The PDK used here is ASAP7 with modified .lib files: the timing, capacitance and power values were changed, while the .lef, .gds and wire RC files are unchanged. All results below are for the modified .lib, and differ from what the original PDK gives.

File: src/rtl/string_transmitter.sv
`default_nettype none
// ============================================================================
// Module   : string_transmitter
// Purpose  : Serial transmitter for the POV link; sends an 11-character,
//            7-bit-per-character string as start/data/parity/stop frames.
// Revision : 1.0 - initial release
// ============================================================================
module string_transmitter #(
    parameter int CLKS_PER_BIT = 16,
    parameter int PARITY_ODD   = 0
) (
    input  logic        clk,
    input  logic        reset,
    input  logic        start,
    input  logic [0:76] String,
    output logic        txd,
    output logic        busy,
    output logic        done,
    output logic [3:0]  char_index
);

    localparam int                  c_BAUD_W    = (CLKS_PER_BIT > 1) ? $clog2(CLKS_PER_BIT) : 1;
    localparam logic [c_BAUD_W-1:0] c_BAUD_MAX  = c_BAUD_W'(CLKS_PER_BIT - 1);
    localparam logic                c_PAR_SEED  = (PARITY_ODD != 0);
    localparam logic [3:0]          c_LAST_CHAR = 4'd10;
    localparam logic [2:0]          c_LAST_BIT  = 3'd6;

    typedef enum logic [2:0] {
        S_IDLE   = 3'd0,
        S_START  = 3'd1,
        S_DATA   = 3'd2,
        S_PARITY = 3'd3,
        S_STOP   = 3'd4
    } state_t;

    state_t                r_state, w_state_next;
    logic [c_BAUD_W-1:0]   r_baud, w_baud_next;
    logic [2:0]            r_bit_idx, w_bit_next;
    logic [3:0]            r_char_index, w_char_next;
    logic [0:76]           r_shadow, w_shadow_next;
    logic                  r_txd, w_txd_next;
    logic                  r_busy, w_busy_next;
    logic                  r_done, w_done_next;
    logic [6:0]            w_char;
    logic                  w_tick;

    // Current character, w_char[6] = ASCII bit 6 (the lowest string index).
    always_comb begin
        w_char = '0;
        for (int k = 0; k < 11; k++) begin
            if (r_char_index == 4'(k)) begin
                w_char = r_shadow[7*k +: 7];
            end
        end
    end

    assign w_tick = (r_baud == c_BAUD_MAX);

    always_ff @(posedge clk or posedge reset) begin
        if (reset) begin
            r_state      <= S_IDLE;
            r_baud       <= '0;
            r_bit_idx    <= '0;
            r_char_index <= '0;
            r_shadow     <= '0;
            r_txd        <= 1'b1;
            r_busy       <= 1'b0;
            r_done       <= 1'b0;
        end else begin
            r_state      <= w_state_next;
            r_baud       <= w_baud_next;
            r_bit_idx    <= w_bit_next;
            r_char_index <= w_char_next;
            r_shadow     <= w_shadow_next;
            r_txd        <= w_txd_next;
            r_busy       <= w_busy_next;
            r_done       <= w_done_next;
        end
    end

    // txd is computed one cycle ahead so the line itself comes straight from a flop.
    always_comb begin
        w_state_next  = r_state;
        w_baud_next   = w_tick ? '0 : r_baud + c_BAUD_W'(1);
        w_bit_next    = r_bit_idx;
        w_char_next   = r_char_index;
        w_shadow_next = r_shadow;
        w_txd_next    = r_txd;
        w_busy_next   = r_busy;
        w_done_next   = 1'b0;

        case (r_state)
            S_IDLE: begin
                w_baud_next = '0;
                w_txd_next  = 1'b1;
                w_busy_next = 1'b0;
                w_char_next = '0;
                if (start) begin
                    w_shadow_next = String;
                    w_state_next  = S_START;
                    w_txd_next    = 1'b0;
                    w_busy_next   = 1'b1;
                end
            end
            S_START: begin
                if (w_tick) begin
                    w_state_next = S_DATA;
                    w_bit_next   = '0;
                    w_txd_next   = w_char[0];
                end
            end
            S_DATA: begin
                if (w_tick) begin
                    if (r_bit_idx == c_LAST_BIT) begin
                        w_state_next = S_PARITY;
                        w_txd_next   = (^w_char) ^ c_PAR_SEED;
                    end else begin
                        w_bit_next = r_bit_idx + 3'd1;
                        w_txd_next = w_char[r_bit_idx + 3'd1];
                    end
                end
            end
            S_PARITY: begin
                if (w_tick) begin
                    w_state_next = S_STOP;
                    w_txd_next   = 1'b1;
                end
            end
            S_STOP: begin
                if (w_tick) begin
                    if (r_char_index == c_LAST_CHAR) begin
                        w_state_next = S_IDLE;
                        w_busy_next  = 1'b0;
                        w_done_next  = 1'b1;
                        w_char_next  = '0;
                        w_txd_next   = 1'b1;
                    end else begin
                        w_state_next = S_START;
                        w_char_next  = r_char_index + 4'd1;
                        w_txd_next   = 1'b0;
                    end
                end
            end
            default: begin
                w_state_next = S_IDLE;
                w_txd_next   = 1'b1;
                w_busy_next  = 1'b0;
            end
        endcase
    end

    assign txd        = r_txd;
    assign busy       = r_busy;
    assign done       = r_done;
    assign char_index = r_char_index;

endmodule
`default_nettype wire

File: config.mk
export PLATFORM = asap7
export DESIGN_NAME = string_transmitter
export DESIGN_NICKNAME = d
export VERILOG_FILES = /design/src/rtl/string_transmitter.sv
export SDC_FILE = /design/constraint.sdc
export NUM_CORES = 1
export LEC_CHECK = 0
export BC_NLDM_LIB_FILES = /design/modified/asap7sc7p5t_AO_RVT_FF_nldm_211120.lib /design/modified/asap7sc7p5t_INVBUF_RVT_FF_nldm_220122.lib /design/modified/asap7sc7p5t_OA_RVT_FF_nldm_211120.lib /design/modified/asap7sc7p5t_SIMPLE_RVT_FF_nldm_211120.lib /design/modified/asap7sc7p5t_SEQ_RVT_FF_nldm_220123.lib
export BUFFER_PORTS_ARGS = -buffer_cell BUFx2_ASAP7_75t_R
export CAP_MARGIN = 10
export CORE_MARGIN = 1.2
export CORE_UTILIZATION = 30
export CORNER = BC
export CTS_CLUSTER_DIAMETER = 40
export DETAILED_ROUTE_END_ITERATION = 8
export GPL_ROUTABILITY_DRIVEN = 0
export PLACE_DENSITY_LB_ADDON = 0.08
export SETUP_SLACK_MARGIN = 40.0
export SLEW_MARGIN = 20
export SYNTH_ARGS = -nofsm -noshare
export SYNTH_HDL_FRONTEND = slang
export SYNTH_SLANG_ARGS = --single-unit
export TNS_END_PERCENT = 100
File: constraint.sdc
# times in ps, capacitances in fF
create_clock -name clk -period 345 [get_ports clk]
set_input_delay 34.5 -clock clk [delete_from_list [all_inputs] [get_ports clk]]
set_output_delay 34.5 -clock clk [all_outputs]
set_load 2 [all_outputs]
File: asap7_excerpts/config.mk
# Excerpt of asap7/config.mk
# The design's config.mk overrides what is set with ?=.
export DONT_USE_CELLS          = *x1p*_ASAP7* *xp*_ASAP7*
export DONT_USE_CELLS          += SDF* ICG*
export IO_PLACER_H             ?= M4
export IO_PLACER_V             ?= M5
export PLACE_DENSITY ?= 0.60
export MIN_ROUTING_LAYER       ?= M2
export MIN_CLK_ROUTING_LAYER   ?= M4
export MAX_ROUTING_LAYER       ?= M7
File: asap7_excerpts/tech.lef
# Excerpt of asap7/lef/asap7_tech_1x_201209.lef
LAYER M1
  TYPE ROUTING ;
  DIRECTION VERTICAL ;
  PITCH 0.036 ;
  WIDTH 0.018 ;
END M1
LAYER M2
  TYPE ROUTING ;
  DIRECTION HORIZONTAL ;
  WIDTH 0.018 ;
  PITCH 0.045 0.036 ;
END M2
LAYER M3
  TYPE ROUTING ;
  DIRECTION VERTICAL ;
  PITCH 0.036 ;
  WIDTH 0.018 ;
END M3
LAYER M4
  TYPE ROUTING ;
  DIRECTION HORIZONTAL ;
  PITCH 0.048 ;
  WIDTH 0.024 ;
END M4
LAYER M5
  TYPE ROUTING ;
  DIRECTION VERTICAL ;
  PITCH 0.048 ;
  WIDTH 0.024 ;
END M5
LAYER M6
  TYPE ROUTING ;
  DIRECTION HORIZONTAL ;
  PITCH 0.064 ;
  WIDTH 0.032 ;
END M6
LAYER M7
  TYPE ROUTING ;
  DIRECTION VERTICAL ;
  PITCH 0.064 ;
  WIDTH 0.032 ;
  TYPE ROUTING ;
  DIRECTION VERTICAL ;
END M7
# Excerpt of asap7/lef/asap7sc7p5t_28_R_1x_220121a.lef
SITE asap7sc7p5t
  CLASS CORE ;
  SIZE 0.054 BY 0.270 ;
END asap7sc7p5t
File: asap7_excerpts/setRC.tcl
# Excerpt of asap7/setRC.tcl
# Resistance in kohm and capacitance in fF, per um of wire. Final timing uses extracted values instead.
set_layer_rc -layer M2 -resistance 4.62311E-02 -capacitance 1.84542E-01
set_layer_rc -layer M3 -resistance 3.63251E-02 -capacitance 1.53955E-01
set_layer_rc -layer M4 -resistance 2.03083E-02 -capacitance 1.89434E-01
set_layer_rc -layer M5 -resistance 1.93005E-02 -capacitance 1.71593E-01
set_layer_rc -layer M6 -resistance 1.18619E-02 -capacitance 1.76146E-01
set_layer_rc -layer M7 -resistance 1.25311E-02 -capacitance 1.47030E-01
set_wire_rc -signal -resistance 3.23151E-02 -capacitance 1.73323E-01
set_wire_rc -clock -resistance 5.13971E-02 -capacitance 1.44549E-01
File: asap7_excerpts/modified/cells.lib
/* Modified .lib (not the original ASAP7 values) */
/* Excerpt of the modified library that the flow read. It holds, for a selection of cell families,
   the type with the most instances after synthesis of run 1. Some cells of the worst setup path
   after layout of run 1 are included. Delay tables are given for some arcs of that path, cut to the
   rows and columns near its slews and loads. Where several tables fit an arc's edges, the slowest
   sets its delay; tables that set no delay on this path are left out. The other tables are samples,
   cut to their first index points. All files have the units and conditions of the first. Other
   cells, attributes and tables are omitted. */
/* /design/modified/asap7sc7p5t_AO_RVT_FF_nldm_211120.lib (modified) */
library (asap7sc7p5t_AO_RVT_FF_nldm_211120) {
  delay_model : table_lookup;
  capacitive_load_unit (1,ff);
  leakage_power_unit : "1pW";
  time_unit : "1ps";
  voltage_unit : "1V";
  nom_voltage : 0.77;
  lu_table_template (delay_template_7x7_x1) {
    variable_1 : input_net_transition;
    variable_2 : total_output_net_capacitance;
  }
  cell (AO211x2_ASAP7_75t_R) {
    area : 0.23328;
    pin (Y) {
      direction : output;
      function : "(A1 * A2) + (B) + (C)";
      timing () {
        related_pin : "A2";
        timing_sense : positive_unate;
        timing_type : combinational;
        cell_rise (delay_template_7x7_x1) {
          index_1 ("10, 20, 40");
          index_2 ("1.44, 2.88");
          values ( \
            "20.9945, 23.6991", \
            "22.877, 25.5679", \
            "26.1192, 28.8488" \
          );
        }
      }
    }
    pin (A1) {
      direction : input;
      capacitance : 0.819213;
      rise_capacitance : 0.806445;
      fall_capacitance : 0.819213;
    }
    pin (A2) {
      direction : input;
      capacitance : 0.776281;
      rise_capacitance : 0.768908;
      fall_capacitance : 0.776281;
    }
    pin (B) {
      direction : input;
      capacitance : 0.741103;
      rise_capacitance : 0.728544;
      fall_capacitance : 0.741103;
    }
    pin (C) {
      direction : input;
      capacitance : 0.774133;
      rise_capacitance : 0.774133;
      fall_capacitance : 0.772486;
    }
  }
  cell (AO21x1_ASAP7_75t_R) {
    area : 0.08748;
    leakage_power () {
      value : 36.0866;
    }
    pin (Y) {
      direction : output;
      function : "(A1 * A2) + (B)";
    }
    pin (A1) {
      direction : input;
      capacitance : 0.508407;
      rise_capacitance : 0.508407;
      fall_capacitance : 0.50151;
    }
    pin (A2) {
      direction : input;
      capacitance : 0.520022;
      rise_capacitance : 0.520022;
      fall_capacitance : 0.519881;
    }
    pin (B) {
      direction : input;
      capacitance : 0.52026;
      rise_capacitance : 0.513991;
      fall_capacitance : 0.52026;
    }
  }
}
/* /design/modified/asap7sc7p5t_INVBUF_RVT_FF_nldm_220122.lib (modified) */
library (asap7sc7p5t_INVBUF_RVT_FF_nldm_211120) {
  lu_table_template (delay_template_7x7_x1) {
    variable_1 : input_net_transition;
    variable_2 : total_output_net_capacitance;
  }
  cell (BUFx2_ASAP7_75t_R) {
    area : 0.0729;
    leakage_power () {
      value : 48.708;
    }
    pin (Y) {
      direction : output;
      function : "A";
    }
    pin (A) {
      direction : input;
      capacitance : 0.577042;
      rise_capacitance : 0.577042;
      fall_capacitance : 0.576706;
    }
  }
  cell (BUFx6f_ASAP7_75t_R) {
    area : 0.1458;
    pin (Y) {
      direction : output;
      function : "A";
      timing () {
        related_pin : "A";
        timing_sense : positive_unate;
        timing_type : combinational;
        cell_fall (delay_template_7x7_x1) {
          index_1 ("20, 40");
          index_2 ("2.88, 5.76, 11.52");
          values ( \
            "15.9474, 17.5422, 20.1712", \
            "20.2291, 21.9123, 24.6632" \
          );
        }
      }
    }
    pin (A) {
      direction : input;
      capacitance : 1.33316;
      rise_capacitance : 1.33316;
      fall_capacitance : 1.32962;
    }
  }
  cell (INVx1_ASAP7_75t_R) {
    area : 0.04374;
    leakage_power () {
      value : 23.1575;
    }
    pin (Y) {
      direction : output;
      function : "!A";
      timing () {
        related_pin : "A";
        timing_sense : negative_unate;
        timing_type : combinational;
        cell_rise (delay_template_7x7_x1) {
          index_1 ("5, 10, 20");
          index_2 ("0.72, 1.44, 2.88");
          values ( \
            "7.87653, 10.8715, 16.7361", \
            "10.118, 13.4218, 19.2599", \
            "13.2901, 17.6785, 24.5937" \
          );
        }
      }
    }
    pin (A) {
      direction : input;
      capacitance : 0.519624;
      rise_capacitance : 0.519595;
      fall_capacitance : 0.519624;
    }
  }
}
/* /design/modified/asap7sc7p5t_OA_RVT_FF_nldm_211120.lib (modified) */
library (asap7sc7p5t_OA_RVT_FF_nldm_211120) {
  lu_table_template (delay_template_7x7_x1) {
    variable_1 : input_net_transition;
    variable_2 : total_output_net_capacitance;
  }
  power_lut_template (power_template_7x7_x1) {
    variable_1 : input_transition_time;
    variable_2 : total_output_net_capacitance;
  }
  cell (OA21x2_ASAP7_75t_R) {
    area : 0.10206;
    leakage_power () {
      value : 67.484;
    }
    pin (Y) {
      direction : output;
      function : "(A1 * B) + (A2 * B)";
      timing () {
        related_pin : "A1";
        timing_sense : positive_unate;
        timing_type : combinational;
        cell_rise (delay_template_7x7_x1) {
          index_1 ("5, 10");
          index_2 ("1.44, 2.88, 5.76");
          values ( \
            "16.8847, 19.6166, 24.2962", \
            "18.4624, 21.195, 25.8709" \
          );
        }
      }
      internal_power () {
        related_pin : "B";
        when : "(!A1 * A2)";
        rise_power (power_template_7x7_x1) {
          index_1 ("5, 10");
          index_2 ("1.44, 2.88");
          values ( \
            "0.172458, 0.180439", \
            "0.167772, 0.175223" \
          );
        }
      }
    }
    pin (A1) {
      direction : input;
      capacitance : 0.624541;
      rise_capacitance : 0.616221;
      fall_capacitance : 0.624541;
    }
    pin (A2) {
      direction : input;
      capacitance : 0.654975;
      rise_capacitance : 0.654975;
      fall_capacitance : 0.654905;
    }
    pin (B) {
      direction : input;
      capacitance : 0.642684;
      rise_capacitance : 0.642684;
      fall_capacitance : 0.635545;
    }
  }
}
/* /design/modified/asap7sc7p5t_SIMPLE_RVT_FF_nldm_211120.lib (modified) */
library (asap7sc7p5t_SIMPLE_RVT_FF_nldm_250407) {
  lu_table_template (delay_template_7x7) {
    variable_1 : input_net_transition;
    variable_2 : total_output_net_capacitance;
  }
  power_lut_template (power_template_7x7) {
    variable_1 : input_transition_time;
    variable_2 : total_output_net_capacitance;
  }
  cell (AND3x1_ASAP7_75t_R) {
    area : 0.08748;
    cell_leakage_power : 35.4653;
    leakage_power () {
      value : 35.4653;
    }
    pin (Y) {
      direction : output;
      function : "(A * B * C)";
    }
    pin (A) {
      direction : input;
      capacitance : 0.640256;
      rise_capacitance : 0.639374;
      fall_capacitance : 0.640256;
    }
    pin (B) {
      direction : input;
      capacitance : 0.600198;
      rise_capacitance : 0.600198;
      fall_capacitance : 0.58925;
    }
    pin (C) {
      direction : input;
      capacitance : 0.632509;
      rise_capacitance : 0.632509;
      fall_capacitance : 0.620808;
    }
  }
  cell (AND4x1_ASAP7_75t_R) {
    area : 0.10206;
    pin (Y) {
      direction : output;
      function : "(A * B * C * D)";
      timing () {
        related_pin : "A";
        timing_sense : positive_unate;
        timing_type : combinational;
        cell_rise (delay_template_7x7) {
          index_1 ("5, 10");
          index_2 ("0.72, 1.44");
          values ( \
            "24.9349, 28.7147", \
            "26.4514, 30.2294" \
          );
        }
      }
    }
    pin (A) {
      direction : input;
      capacitance : 0.644438;
      rise_capacitance : 0.64326;
      fall_capacitance : 0.644438;
    }
    pin (B) {
      direction : input;
      capacitance : 0.601582;
      rise_capacitance : 0.601582;
      fall_capacitance : 0.59125;
    }
    pin (C) {
      direction : input;
      capacitance : 0.599869;
      rise_capacitance : 0.599869;
      fall_capacitance : 0.588619;
    }
    pin (D) {
      direction : input;
      capacitance : 0.617455;
      rise_capacitance : 0.617455;
      fall_capacitance : 0.605491;
    }
  }
  cell (NAND2x1_ASAP7_75t_R) {
    area : 0.08748;
    cell_leakage_power : 34.3207;
    leakage_power () {
      value : 34.3207;
    }
    pin (Y) {
      direction : output;
      function : "(!A) + (!B)";
      internal_power () {
        related_pin : "B";
        rise_power (power_template_7x7) {
          index_1 ("5, 10, 20");
          index_2 ("0.72, 1.44, 2.88");
          values ( \
            "0.261582, 0.285994, 0.30833", \
            "0.238578, 0.259758, 0.284393", \
            "0.230446, 0.243116, 0.260114" \
          );
        }
      }
    }
    pin (A) {
      direction : input;
      capacitance : 1.14372;
      rise_capacitance : 1.14372;
      fall_capacitance : 1.10803;
    }
    pin (B) {
      direction : input;
      capacitance : 1.14538;
      rise_capacitance : 1.14368;
      fall_capacitance : 1.14538;
    }
  }
  cell (NAND3x2_ASAP7_75t_R) {
    area : 0.2916;
    pin (Y) {
      direction : output;
      function : "(!A) + (!B) + (!C)";
      timing () {
        related_pin : "C";
        timing_sense : negative_unate;
        timing_type : combinational;
        cell_rise (delay_template_7x7) {
          index_1 ("5, 10, 20");
          index_2 ("1.44, 2.88");
          values ( \
            "11.5676, 13.7768", \
            "13.2721, 15.5028", \
            "16.8294, 19.0849" \
          );
        }
      }
    }
    pin (A) {
      direction : input;
      capacitance : 3.06457;
      rise_capacitance : 3.05382;
      fall_capacitance : 3.06457;
    }
    pin (B) {
      direction : input;
      capacitance : 2.9902;
      rise_capacitance : 2.9902;
      fall_capacitance : 2.89504;
    }
    pin (C) {
      direction : input;
      capacitance : 2.77434;
      rise_capacitance : 2.77434;
      fall_capacitance : 2.67123;
    }
  }
  cell (NOR2x1_ASAP7_75t_R) {
    area : 0.08748;
    cell_leakage_power : 38.992;
    leakage_power () {
      value : 38.992;
    }
    pin (Y) {
      direction : output;
      function : "(!A * !B)";
      timing () {
        related_pin : "A";
        timing_sense : negative_unate;
        timing_type : combinational;
        cell_rise (delay_template_7x7) {
          index_1 ("5, 10, 20");
          index_2 ("0.72, 1.44, 2.88");
          values ( \
            "10.6399, 13.6022, 19.3961", \
            "12.551, 15.6079, 21.4308", \
            "15.0132, 18.6578, 25.128" \
          );
        }
      }
    }
    pin (A) {
      direction : input;
      capacitance : 1.05676;
      rise_capacitance : 1.02117;
      fall_capacitance : 1.05676;
    }
    pin (B) {
      direction : input;
      capacitance : 1.07106;
      rise_capacitance : 1.07106;
      fall_capacitance : 1.06916;
    }
  }
  cell (OR3x1_ASAP7_75t_R) {
    area : 0.08748;
    cell_leakage_power : 56.7892;
    leakage_power () {
      value : 56.7892;
    }
    pin (Y) {
      direction : output;
      function : "(A) + (B) + (C)";
      timing () {
        related_pin : "A";
        timing_sense : positive_unate;
        timing_type : combinational;
        cell_rise (delay_template_7x7) {
          index_1 ("5, 10");
          index_2 ("0.72, 1.44, 2.88");
          values ( \
            "9.3864, 11.3421, 15.0079", \
            "10.7087, 12.6669, 16.3396" \
          );
        }
      }
    }
    pin (A) {
      direction : input;
      capacitance : 0.666769;
      rise_capacitance : 0.666769;
      fall_capacitance : 0.665516;
    }
    pin (B) {
      direction : input;
      capacitance : 0.625451;
      rise_capacitance : 0.613489;
      fall_capacitance : 0.625451;
    }
    pin (C) {
      direction : input;
      capacitance : 0.659193;
      rise_capacitance : 0.645826;
      fall_capacitance : 0.659193;
    }
  }
  cell (TIEHIx1_ASAP7_75t_R) {
    area : 0.04374;
    cell_leakage_power : 0.492962;
    leakage_power () {
      value : 0.492962;
    }
    pin (H) {
      direction : output;
      function : "1";
    }
  }
  cell (XNOR2x1_ASAP7_75t_R) {
    area : 0.17496;
    cell_leakage_power : 106.176;
    leakage_power () {
      value : 106.176;
    }
    pin (Y) {
      direction : output;
      function : "(A * B) + (!A * !B)";
      timing () {
        related_pin : "A";
        timing_sense : positive_unate;
        timing_type : combinational;
        when : "B";
        cell_rise (delay_template_7x7) {
          index_1 ("20, 40");
          index_2 ("0.72, 1.44, 2.88");
          values ( \
            "30.9453, 33.374, 37.5305", \
            "37.2065, 39.6597, 43.9065" \
          );
        }
      }
    }
    pin (A) {
      direction : input;
      capacitance : 1.58035;
      rise_capacitance : 1.53839;
      fall_capacitance : 1.58035;
    }
    pin (B) {
      direction : input;
      capacitance : 1.59729;
      rise_capacitance : 1.58385;
      fall_capacitance : 1.59729;
    }
  }
}
/* /design/modified/asap7sc7p5t_SEQ_RVT_FF_nldm_220123.lib (modified) */
library (asap7sc7p5t_SEQ_RVT_FF_nldm_220123) {
  lu_table_template (delay_template_7x7) {
    variable_1 : input_net_transition;
    variable_2 : total_output_net_capacitance;
  }
  power_lut_template (passive_power_template_7x1) {
    variable_1 : input_transition_time;
  }
  cell (DFFASRHQNx1_ASAP7_75t_R) {
    area : 0.37908;
    leakage_power () {
      value : 110.589;
    }
    pin (QN) {
      direction : output;
      function : "IQN";
      timing () {
        related_pin : "CLK";
        timing_sense : non_unate;
        timing_type : rising_edge;
        cell_fall (delay_template_7x7) {
          index_1 ("10, 20");
          index_2 ("1.44, 2.88, 5.76");
          values ( \
            "42.3977, 48.7774, 58.5041", \
            "45.2216, 51.6101, 61.3373" \
          );
        }
      }
    }
    pin (CLK) {
      direction : input;
      capacitance : 0.407553;
      rise_capacitance : 0.407553;
      fall_capacitance : 0.407396;
      internal_power () {
        when : "(!D * !RESETN * !SETN * !QN)";
        rise_power (passive_power_template_7x1) {
          index_1 ("5, 10");
          values ( \
            "0.35457, 0.34944" \
          );
        }
      }
    }
    pin (D) {
      direction : input;
      capacitance : 0.504977;
      rise_capacitance : 0.504977;
      fall_capacitance : 0.502614;
    }
    pin (RESETN) {
      direction : input;
      capacitance : 0.650356;
      rise_capacitance : 0.650356;
      fall_capacitance : 0.648245;
    }
    pin (SETN) {
      direction : input;
      capacitance : 0.943213;
      rise_capacitance : 0.941309;
      fall_capacitance : 0.943213;
    }
    ff (IQN,IQNN) {
      clear : "!SETN";
      clocked_on : "CLK";
      next_state : "!D";
      preset : "!RESETN";
    }
  }
}
(results with the modified .lib)
The excerpt's cells in the synthesized netlist of run 1
{"lib_cell": "DFFASRHQNx1", "n": 94, "area_um2": 35.634}
{"lib_cell": "NAND2x1", "n": 84, "area_um2": 7.348}
{"lib_cell": "OA21x2", "n": 83, "area_um2": 8.471}
{"lib_cell": "AO21x1", "n": 33, "area_um2": 2.887}
{"lib_cell": "BUFx2", "n": 33, "area_um2": 2.406}
{"lib_cell": "INVx1", "n": 27, "area_um2": 1.181}
{"lib_cell": "OR3x1", "n": 24, "area_um2": 2.100}
{"lib_cell": "AND3x1", "n": 20, "area_um2": 1.750}
{"lib_cell": "NOR2x1", "n": 12, "area_um2": 1.050}
{"lib_cell": "AND4x1", "n": 5, "area_um2": 0.510}
{"lib_cell": "XNOR2x1", "n": 4, "area_um2": 0.700}
{"lib_cell": "AO211x2", "n": 2, "area_um2": 0.467}
{"lib_cell": "BUFx6f", "n": 1, "area_um2": 0.146}
{"lib_cell": "TIEHIx1", "n": 1, "area_um2": 0.044}
{"lib_cell": "types not in the excerpt (24)", "n": 86, "area_um2": 10.060}
{"lib_cell": "total", "n": 509, "area_um2": 74.752}

Cell delays on the worst setup path of the routed design of run 1
Loads are pin plus wire capacitance. Wire resistance can move a delay away from a plain table lookup.
{"block": "layout_launch", "kind": "register to register", "launch_clk_at_ps": 46.7}
{"lib_cell": "DFFASRHQNx1", "pins": "CLK->QN", "edge_in_out": "rise->fall", "input_wire_delay_ps": 0.0, "in_slew_ps": 19.2, "load_cap_fF": 3.22, "cell_delay_ps": 52.5, "t_out_ps": 99.1}
{"lib_cell": "BUFx6f", "pins": "A->Y", "edge_in_out": "fall->fall", "input_wire_delay_ps": 0.1, "in_slew_ps": 29.2, "load_cap_fF": 5.67, "cell_delay_ps": 19.2, "t_out_ps": 118.5}
{"lib_cell": "NAND3x2", "pins": "C->Y", "edge_in_out": "fall->rise", "input_wire_delay_ps": 1.0, "in_slew_ps": 9.5, "load_cap_fF": 1.75, "cell_delay_ps": 13.6, "t_out_ps": 133.0}
{"lib_cell": "AO211x2", "pins": "C->Y", "edge_in_out": "rise->rise", "input_wire_delay_ps": 0.1, "in_slew_ps": 16.3, "load_cap_fF": 0.86, "cell_delay_ps": 18.0, "t_out_ps": 151.2}
{"lib_cell": "AND4x1", "pins": "A->Y", "edge_in_out": "rise->rise", "input_wire_delay_ps": 0.1, "in_slew_ps": 7.8, "load_cap_fF": 0.77, "cell_delay_ps": 26.0, "t_out_ps": 177.3}
{"lib_cell": "AND4x2", "pins": "A->Y", "edge_in_out": "rise->rise", "input_wire_delay_ps": 0.1, "in_slew_ps": 13.8, "load_cap_fF": 2.76, "cell_delay_ps": 37.7, "t_out_ps": 215.1}
{"lib_cell": "XNOR2x1", "pins": "A->Y", "edge_in_out": "rise->rise", "input_wire_delay_ps": 0.6, "in_slew_ps": 21.5, "load_cap_fF": 1.66, "cell_delay_ps": 34.4, "t_out_ps": 250.2}
{"lib_cell": "XNOR2x1", "pins": "B->Y", "edge_in_out": "rise->rise", "input_wire_delay_ps": 0.1, "in_slew_ps": 30.8, "load_cap_fF": 1.68, "cell_delay_ps": 34.1, "t_out_ps": 284.4}
{"lib_cell": "XNOR2x1", "pins": "B->Y", "edge_in_out": "rise->rise", "input_wire_delay_ps": 0.1, "in_slew_ps": 31.9, "load_cap_fF": 1.63, "cell_delay_ps": 34.3, "t_out_ps": 318.8}
{"lib_cell": "XNOR2x1", "pins": "B->Y", "edge_in_out": "rise->rise", "input_wire_delay_ps": 0.1, "in_slew_ps": 32.0, "load_cap_fF": 0.93, "cell_delay_ps": 32.0, "t_out_ps": 350.9}
{"lib_cell": "AO211x2", "pins": "A2->Y", "edge_in_out": "rise->rise", "input_wire_delay_ps": 0.1, "in_slew_ps": 25.7, "load_cap_fF": 0.57, "cell_delay_ps": 22.2, "t_out_ps": 373.1}
{"block": "layout_path_end", "arrival_ps": 373.2, "required_time_ps": 379.6, "setup_slack_ps": 6.4}

(results with the modified .lib)
==> results of run 1 <==
## layout by cell type (no fill, tap or decap), types with 10 or more instances in the layout
master         n
BUFx3         30
DFFASRHQNx1   94
AO21x1        33
BUFx6f        13
INVx1         25
NAND2x1       81
OR3x1         24
NOR2x1        12
OR4x1         12
TIEHIx1       94
AND3x1        20
OA21x2        83
AND2x2        10
BUFx2        162
## power groups by stage
stage	clock, uW	sequential [uW]	combinational (uW)
2_1_floorplan	0	850	588
3_3_place_gp	0	891	651
3_5_place_dp	0	889	656
4_1_cts	204	878	672
5_1_grt	214	888	707
6_report	199	876	670
## critical path: stages (launching register included)
cell,delay [ps]
DFFASRHQNx1,52
BUFx6f,19
NAND3x2,14
AO211x2,18
AND4x1,26
AND4x2,38
XNOR2x1,34
XNOR2x1,34
XNOR2x1,34
XNOR2x1,32
AO211x2,22
## kinds of logic after synthesis
| kind of cell | synth area share, % |
|---|---|
| flops | 47.7 |
| simple gates | 21.7 |
| other cells | 0.0585 |
| buf+inv | 5.75 |
| compound gates | 22.8 |
| xor+xnor | 2.01 |
## synthesized netlist by cell type, drive strengths merged (3+ instances only)
master / count
AND2: 11
AND3: 20
AND4: 7
AO21: 33
AOI21: 4
BUF: 39
DFFASRHQN: 94
INV: 29
NAND2: 84
NOR2: 12
OA21: 83
OA211: 7
OA22: 4
OA222: 3
OAI21: 7
OAI22: 7
OR2: 6
OR3: 24
OR4: 12
XNOR2: 8
## state kept, by name, summed over array words and instances (netlist names)
name        count
r_baud          4
r_shadow       77
busy            1
r_bit_idx       3
done            1
char_index      4
txd             1
r_state         3
## through the flow
stage          total power (uW)  setup slack (ps)  cell area (um^2)
5_1_grt                    1810              1.61              97.4
4_1_cts                    1750            -0.498              97.0
6_report                   1740              6.43              97.4
3_5_place_dp               1550             -3.02              88.9
3_3_place_gp               1540             0.723              88.9
2_1_floorplan              1440              12.4              78.9
## layer usage
metal	wire length [um]	global-route usage [%]	part of all wire, %
M6	0	0	0
M3	923	14.0	49
M7	0	0	0
M4	112	1.66	5.9
M5	60	2.02	3.2
M2	794	16.7	42
## final cells by class
cell class              count  area (um^2)
tie cells                  94         4.11
repair buffers            204         16.2
clock buffers              12         1.33
clock inverters             4        0.335
fillers                  1263          144
multi-input cells         346         35.1
flip-flops and latches     94         35.6
well taps                 114         3.32
inverters                  29         1.37
## repair_timing
action / 4_1_cts / 5_1_grt
resized for setup: 9 / 3
pin swaps: 9 / 3
hold endpoints to repair: 74 / 2
endpoints found under the setup margin: 1 / 34
setup buffers: 8 / 1
hold buffers: 74 / 2
## path summary, 6_finish.rpt
check                                                end  slack, ps  cells after the start
max in group asynchronous        r_shadow[2]$_DFFE_PP0P_        270                      3
worst min register to register   r_shadow[7]$_DFFE_PP0P_         39                      1
min in group clk                r_shadow[18]$_DFFE_PP0P_          4                      2
worst max register to register           txd$_DFFE_PP1P_          6                     10
worst min-delay path            r_shadow[42]$_DFFE_PP0P_          2                      2
worst max-delay path                     txd$_DFFE_PP1P_          6                     10
==> qor.txt, run 1 <==
clk sinks -> 94
Cell variety after synth -> 38
first-pass GRT wire length -> 2.90 mm
iteration count of the initial detailed-routing pass -> 4
Critical Path RT -> 380 ps
Total Wirelength -> 1.89 mm
TritonCTS Buffers -> 9
clk buf depth -> 2
Final Net Count -> 858
DP Wirelength -> 1.46 mm
number of remaining DRC errors -> 0
status -> completed
Synth top area share -> 47.7%
Setup TNS Final -> 0 ps
pwr dens -> 17900 mW/mm^2
ys flop type -> DFFASRHQNx1
Seq/Total Area, Yosys -> 47.7%
dominant cells by area after synthesis -> DFFASRHQNx1, OA21x2, NAND2x1
die area -> 331 um^2
Cells after Synth -> 509
Die Wd -> 18.2 um
worst ir drop on vdd -> 3.58 mV
P_int -> 1160 uW
Slew HR -> 62.1%
Inst Count DP -> 796
Port Buffer Count -> 86
GRT overflow -> 0
largest net degree at the start of global routing -> 54
top achievable clock speed -> 2.95 GHz
GRT Overall Usage -> 7.03%
average size of a mapped cell -> 0.147 um^2
Layout area overhead -> 30.3%
CTS HTree Levels -> 3
type of origin of the critical path -> flop
Cell Rows -> 57
routed length per instance -> 2.11 um
Hold Path Class -> in2async
vias in the first global route -> 5521
CP startpoint -> char_index[3]$_DFFE_PP0P_
max_cap viols -> 0
max-slew violations -> 0
power share of the combinational group -> 38.4%
fin crit period -> 339 ps
cell taking the most area after synthesis -> DFFASRHQNx1
worst clock skew -> 3.32 ps
overall die height -> 18.2 um
crit path max fanout -> 4
final setup vio count -> 0
Psw -> 584 uW
number of I/O pins -> 87
Setup crit end kind -> flop
CTS tree -> built
Flop pwr share -> 50.2%
layout cell share with drive strength beyond 1 -> 45.0%
Leak -> 0.0303 uW
Yosys Warn Count -> 1
RSZ-0062 raised after global routing -> true
Core Footprint -> 242 um^2
final period utilization -> 98.1%
Clk pwr share -> 11.4%
clock latency on the worst-skew pair -> 47 ps
#FFs+latches synth -> 94
Tightest Pin Transition -> 121 ps
final count of hold timing violations -> 0
ys async rst share -> 100%
Worst Path Arrival -> 373 ps
mapped cell area -> 74.8 um^2
fin util -> 40.3%
ANT nets after route -> 0
Sw Ratio -> 33.5%
n_diodes -> 0
Initial Util -> 30.9%
classification of the worst setup path -> reg2reg
Fin Hold WS -> 1.96 ps
Non-Filler Instances -> 897
clock-pin slew on the worst setup and hold paths -> 19 ps
clock root buffer -> BUFx4
vias -> 5769
via-per-instance ratio -> 6.43
R2R Path Start -> char_index[3]$_DFFE_PP0P_
initial drt markers -> 106
Note: power is estimated with default switching activity, not from simulation.
==> run 2: changes to the inputs <==
- CORE_UTILIZATION: 30 -> 52
(results with the modified .lib)
==> run 2 against run 1 <==
Combinational power is essentially flat. The run now ends with negative setup slack unresolved. Flip-flop and latch count is the same. Highest routed layer unchanged. Non-clock buffer count shrank 17. Clock skew shrank 0.58 ps. First-iteration DRC count grew 57%. Largest power group unchanged. Core utilization grew 28 points.
==> qor.txt, run 2 (synthesis results as in run 1) <==
vias -> 5743
clock-pin slew on the worst setup and hold paths -> 18 ps
Hold Path Class -> in2reg
RSZ-0062 raised after global routing -> true
TritonCTS Buffers -> 9
Largest delay share family, worst path -> XOR/XNOR gates
fin util -> 68.4%
final setup vio count -> 1
Port Buffer Count -> 86
routed length per instance -> 1.95 um
CP Cell Sequence -> BUFx6f > NAND3x1 > AO211x2 > AND4x1 > AND4x2 > XNOR2x1 > XNOR2x1 > XNOR2x1 > XNOR2x1 > AO211x2
DP Wirelength -> 1.26 mm
Leak -> 0.0291 uW
overall die height -> 14.4 um
largest net degree at the start of global routing -> 95
Worst Path Arrival -> 384 ps
DP Worst Slack -> -0.419 ps
clk sinks -> 94
Critical Path RT -> 377 ps
Cell Rows -> 43
leading cell type in the layout, fill and taps excluded -> BUFx2
slowest stage delay, CP -> 52 ps
number of I/O pins -> 87
Layout area overhead -> 26.7%
slowest stage cell, crit path -> DFFASRHQNx1
Worst Hold Path Cells -> 2
status -> finished with violations
GRT Overall Usage -> 9.71%
setup slack after layout -> -7.03 ps
Total Wirelength -> 1.66 mm
WP buf/inv -> 1
Initial Util -> 54.0%
crit path max fanout -> 9
Core Footprint -> 139 um^2
Top reg by flops -> r_shadow
reg2reg end -> txd$_DFFE_PP1P_
final count of hold timing violations -> 0
ANT nets after route -> 0
Die Wd -> 14.4 um
vias in the first global route -> 5208
GRT overflow -> 0
DP Area -> 88.2 um^2
classification of the worst setup path -> reg2reg
worst clock skew -> 2.74 ps
Reg2Reg Setup Slack -> -7 ps
clock latency on the worst-skew pair -> 46 ps
most frequent CP cell -> XNOR2x1
CTS HTree Levels -> 3
via-per-instance ratio -> 6.74
type of origin of the critical path -> flop
fin crit period -> 352 ps
CTS tree -> built
clk buf depth -> 2
Final Net Count -> 841
n_diodes -> 0
Worst Hold Path EP -> r_shadow[70]$_DFFE_PP0P_
worst ir drop on vdd -> 6.88 mV
number of remaining DRC errors -> 0
clock root buffer -> BUFx4
max_cap viols -> 0
max-slew violations -> 0
first-pass GRT wire length -> 2.61 mm
pwr dens -> 18300 mW/mm^2
Slew HR -> 61.2%
failing checks -> negative setup slack
Finished Cell Area -> 94.7 um^2
initial drt markers -> 166
Tightest Pin Transition -> 124 ps
total power -> 1730 uW
final period utilization -> 102%
top achievable clock speed -> 2.84 GHz
worst hold start -> String[70]
Largest register FFs -> 77
die area -> 207 um^2
R2R Path Start -> char_index[1]$_DFFE_PP0P_
Worst Reg-to-Reg Cells -> 10
layout cell share with drive strength beyond 1 -> 43.1%
iteration count of the initial detailed-routing pass -> 4
commonest non-fill, non-tap cells in the layout -> BUFx2, DFFASRHQNx1, TIEHIx1, NAND2x1, OA21x2
Setup crit end kind -> flop
[run 2: how the worst max path moves through the flow]
stage	startpoint	to	slack (ps)	cells after the start
floorplan	char_index[2]$_DFFE_PP0P_	txd$_DFFE_PP1P_	12	9
global placement	char_index[0]$_DFFE_PP0P_	txd$_DFFE_PP1P_	3	10
detailed placement	char_index[0]$_DFFE_PP0P_	txd$_DFFE_PP1P_	-0.4	10
CTS	char_index[0]$_DFFE_PP0P_	txd$_DFFE_PP1P_	-2	10
global route	char_index[0]$_DFFE_PP0P_	txd$_DFFE_PP1P_	-13	10
finish	char_index[1]$_DFFE_PP0P_	txd$_DFFE_PP1P_	-7	10
[run 2: worst reg2reg max path, stage by stage, from the launching register on]
cell,delay (ps)
DFFASRHQNx1,52
BUFx6f,21
NAND3x1,18
AO211x2,21
AND4x1,27
AND4x2,39
XNOR2x1,34
XNOR2x1,34
XNOR2x1,35
XNOR2x1,32
AO211x2,25
[run 2: metrics by stage]
step | hold WS (ps) | setup TNS (ps) | instances
2_1_floorplan | 35.8 | 0 | 602
3_3_place_gp | 37.9 | 0 | 769
3_5_place_dp | 38.2 | -0.419 | 769
4_1_cts | 0.00938 | -2.27 | 794
5_1_grt | 0.0684 | -12.9 | 852
6_report | 2.32 | -7.03 | 852
[run 2: cell type report]
class                      count  area (um^2)
timing repair buffer         187         14.7
tap                           86         2.51
clock buffer                  12         1.30
clock inverter                 4        0.248
tie                           94         4.11
fill                         735         43.8
sequential                    94         35.6
inverter                      29         1.34
multi-input combinational    346         34.8
[run 2: routing by layer]
layer / global-route usage, % / vias up / routed length (um) / share of wire [%]
M1: - / 2156 / - / -
M5: 3.97 / 0 / 84 / 5.1
M6: 0 / 0 / 0 / 0
M7: 0 / - / 0 / 0
M2: 23.0 / 3134 / 607 / 37
M3: 18.4 / 389 / 805 / 48
M4: 2.60 / 64 / 165 / 9.9
[run 2: power breakdown]
group	internal (uW)	switching [uW]	leakage, uW
logic	377	294	0.0218
clock network	67.3	117	0.000670
registers	714	161	0.00658
total	1160	572	0.0291
[run 2: repair_timing]
| action | in CTS | in global routing |
|---|---|---|
| hold buffers | 7 | 58 |
| resized for setup | 0 | 1 |
| cloned | 0 | 0 |
| setup buffers | 2 | 0 |
| endpoints found under the hold margin | 7 | 58 |
| endpoints found under the setup margin | 1 | 1 |
| pin swaps | 0 | 0 |
==> run 3: changes to the inputs <==
- CORE_MARGIN: 1.2 -> 1
(results with the modified .lib)
==> run 3 against run 2 <==
The flow still finishes with violations (negative setup slack). Fmax is 1.5% higher. Global-route usage is 0.53 points higher. Setup slack better by 5.1 ps. Clock-buffer cell count is 2 lower. First-iteration DRC count is 1.8% higher. Clock power is 3% higher. Critical path type unchanged. Largest cell class unchanged. Largest power group unchanged.
==> qor.txt, run 3 (synthesis results as in run 1) <==
iteration count of the initial detailed-routing pass -> 4
GRT overflow -> 0
final count of hold timing violations -> 0
die area -> 196 um^2
crit path max fanout -> 10
vias in the first global route -> 5281
Clk pwr share -> 11.0%
top achievable clock speed -> 2.88 GHz
largest net degree at the start of global routing -> 62
Layout area overhead -> 27.2%
Flop pwr share -> 50.6%
setup slack after layout -> -1.90 ps
n_diodes -> 0
final setup vio count -> 1
Critical Path RT -> 379 ps
fin crit period -> 347 ps
Sw Ratio -> 33.5%
TritonCTS Buffers -> 9
Top reg by flops -> r_shadow
clk sinks -> 94
Initial Util -> 52.7%
power share of the combinational group -> 38.4%
first-pass GRT wire length -> 2.55 mm
P_int -> 1150 uW
Core Footprint -> 142 um^2
slowest stage delay, CP -> 53 ps
CTS HTree Levels -> 3
Leak -> 0.0288 uW
Setup crit end kind -> flop
CTS tree -> built
Cell Rows -> 44
failing checks -> negative setup slack
Final Net Count -> 844
clock latency on the worst-skew pair -> 48 ps
Tightest Pin Transition -> 152 ps
Worst Path Arrival -> 381 ps
number of remaining DRC errors -> 0
vias -> 5738
Largest register FFs -> 77
Non-Filler Instances -> 857
leading cell type in the layout, fill and taps excluded -> BUFx2
clock root buffer -> BUFx4
GRT Overall Usage -> 10.2%
clk buf depth -> 2
number of I/O pins -> 87
layout cell share with drive strength beyond 1 -> 43.3%
ANT nets after route -> 0
routed length per instance -> 1.88 um
overall die height -> 14.0 um
RSZ-0062 raised after global routing -> true
commonest non-fill, non-tap cells in the layout -> BUFx2, DFFASRHQNx1, TIEHIx1, NAND2x1, OA21x2
type of origin of the critical path -> flop
worst ir drop on vdd -> 3.93 mV
pwr dens -> 18200 mW/mm^2
DP Area -> 87.5 um^2
fin util -> 67.1%
CP Cell Sequence -> INVx1 > BUFx3 > AND3x1 > AOI211x1 > AND4x2 > XNOR2x1 > XNOR2x1 > XNOR2x1 > XNOR2x1 > AO211x2
status -> finished with violations
clock-pin slew on the worst setup and hold paths -> 19 ps
Psw -> 580 uW
worst clock skew -> 3.48 ps
max-slew violations -> 0
final period utilization -> 101%
Port Buffer Count -> 86
Total Wirelength -> 1.61 mm
Finished Cell Area -> 95.1 um^2
via-per-instance ratio -> 6.70
Setup TNS Final -> -1.90 ps
initial drt markers -> 169
DP Wirelength -> 1.20 mm
classification of the worst setup path -> reg2reg
most frequent CP cell -> XNOR2x1
max_cap viols -> 0
Die Wd -> 14.0 um
Slew HR -> 52.5%
Inst Count DP -> 763
Hold Path Class -> in2async
slowest stage cell, crit path -> DFFASRHQNx1
## run 3: cell types whose count changed in the layout (fill, tap and decap cells not counted)
cell,delta
BUFx2,+12
BUFx3,-8
BUFx5,-2
BUFx6f,-1
CKINVDCx5p33,+1
INVx2,-3
INVx3,+2
INVx5,+1
INVx6,+1
## run 3: final timing paths
check | from | endpoint | slack, ps | depth (start not counted)
hold reg to reg | r_shadow[7]$_DFFE_PP0P_ | r_shadow[7]$_DFFE_PP0P_ | 39 | 1
hold / removal | reset | r_shadow[1]$_DFFE_PP0P_ | 1 | 2
setup reg to reg | char_index[1]$_DFFE_PP0P_ | txd$_DFFE_PP1P_ | -2 | 10
setup / recovery | char_index[1]$_DFFE_PP0P_ | txd$_DFFE_PP1P_ | -2 | 10
max in group asynchronous | reset | r_shadow[69]$_DFFE_PP0P_ | 244 | 3
min in group clk | String[43] | r_shadow[43]$_DFFE_PP0P_ | 10 | 3
## run 3: final cells by class
class	instances	area, um^2
sequential	94	35.6
clock buffer	10	1.06
fill	760	46.7
inverter	29	1.36
clock inverter	6	0.744
timing repair buffer	190	14.8
multi-input combinational	346	34.8
tap	88	2.57
tie	94	4.11
## run 3: timing repair
action / 4_1_cts / 5_1_grt
hold endpoints to repair: 71 / 6
pin swaps: 1 / 0
setup buffers: 1 / 0
gates cloned: 0 / 0
hold buffers: 71 / 6
gates resized for setup: 3 / 0
setup endpoints to repair: 1 / 1
## run 3: metal layers
layer	up-vias	track usage (%)	wire, um
M1	2163	-	-
M2	3156	23.6	609
M3	350	19.8	791
M4	69	3.33	142
M5	0	3.67	68
M6	0	0	0
M7	-	0	0
## run 3: metrics by stage
| stage | setup slack (ps) | power [uW] | hold WS, ps |
|---|---|---|---|
| 6_report | -1.90 | 1730 | 1.38 |
| 5_1_grt | -11.2 | 1790 | 2.78 |
| 4_1_cts | 0.340 | 1730 | 0.0122 |
| 3_5_place_dp | -6.01 | 1530 | 39.0 |
| 3_3_place_gp | -3.19 | 1530 | 38.9 |
| 2_1_floorplan | 12.4 | 1440 | 35.8 |
## run 3: critical path, delay by kind of cell (launching register included)
family | cells | cell delay [ps]
AO/OA/AOI/OAI | 2 | 36
XOR/XNOR | 4 | 134
buffers and inverters | 2 | 49
flip-flops | 1 | 53
AND/OR/NAND/NOR | 2 | 60
## run 3: power by group through the flow
stage               Clock, uW  Sequential [uW]  Combinational (uW)
floorplan                   0              850                 588
detailed placement          0              886                 648
CTS                       194              875                 664
global placement            0              889                 639
finish                    190              876                 666
global route              205              885                 699
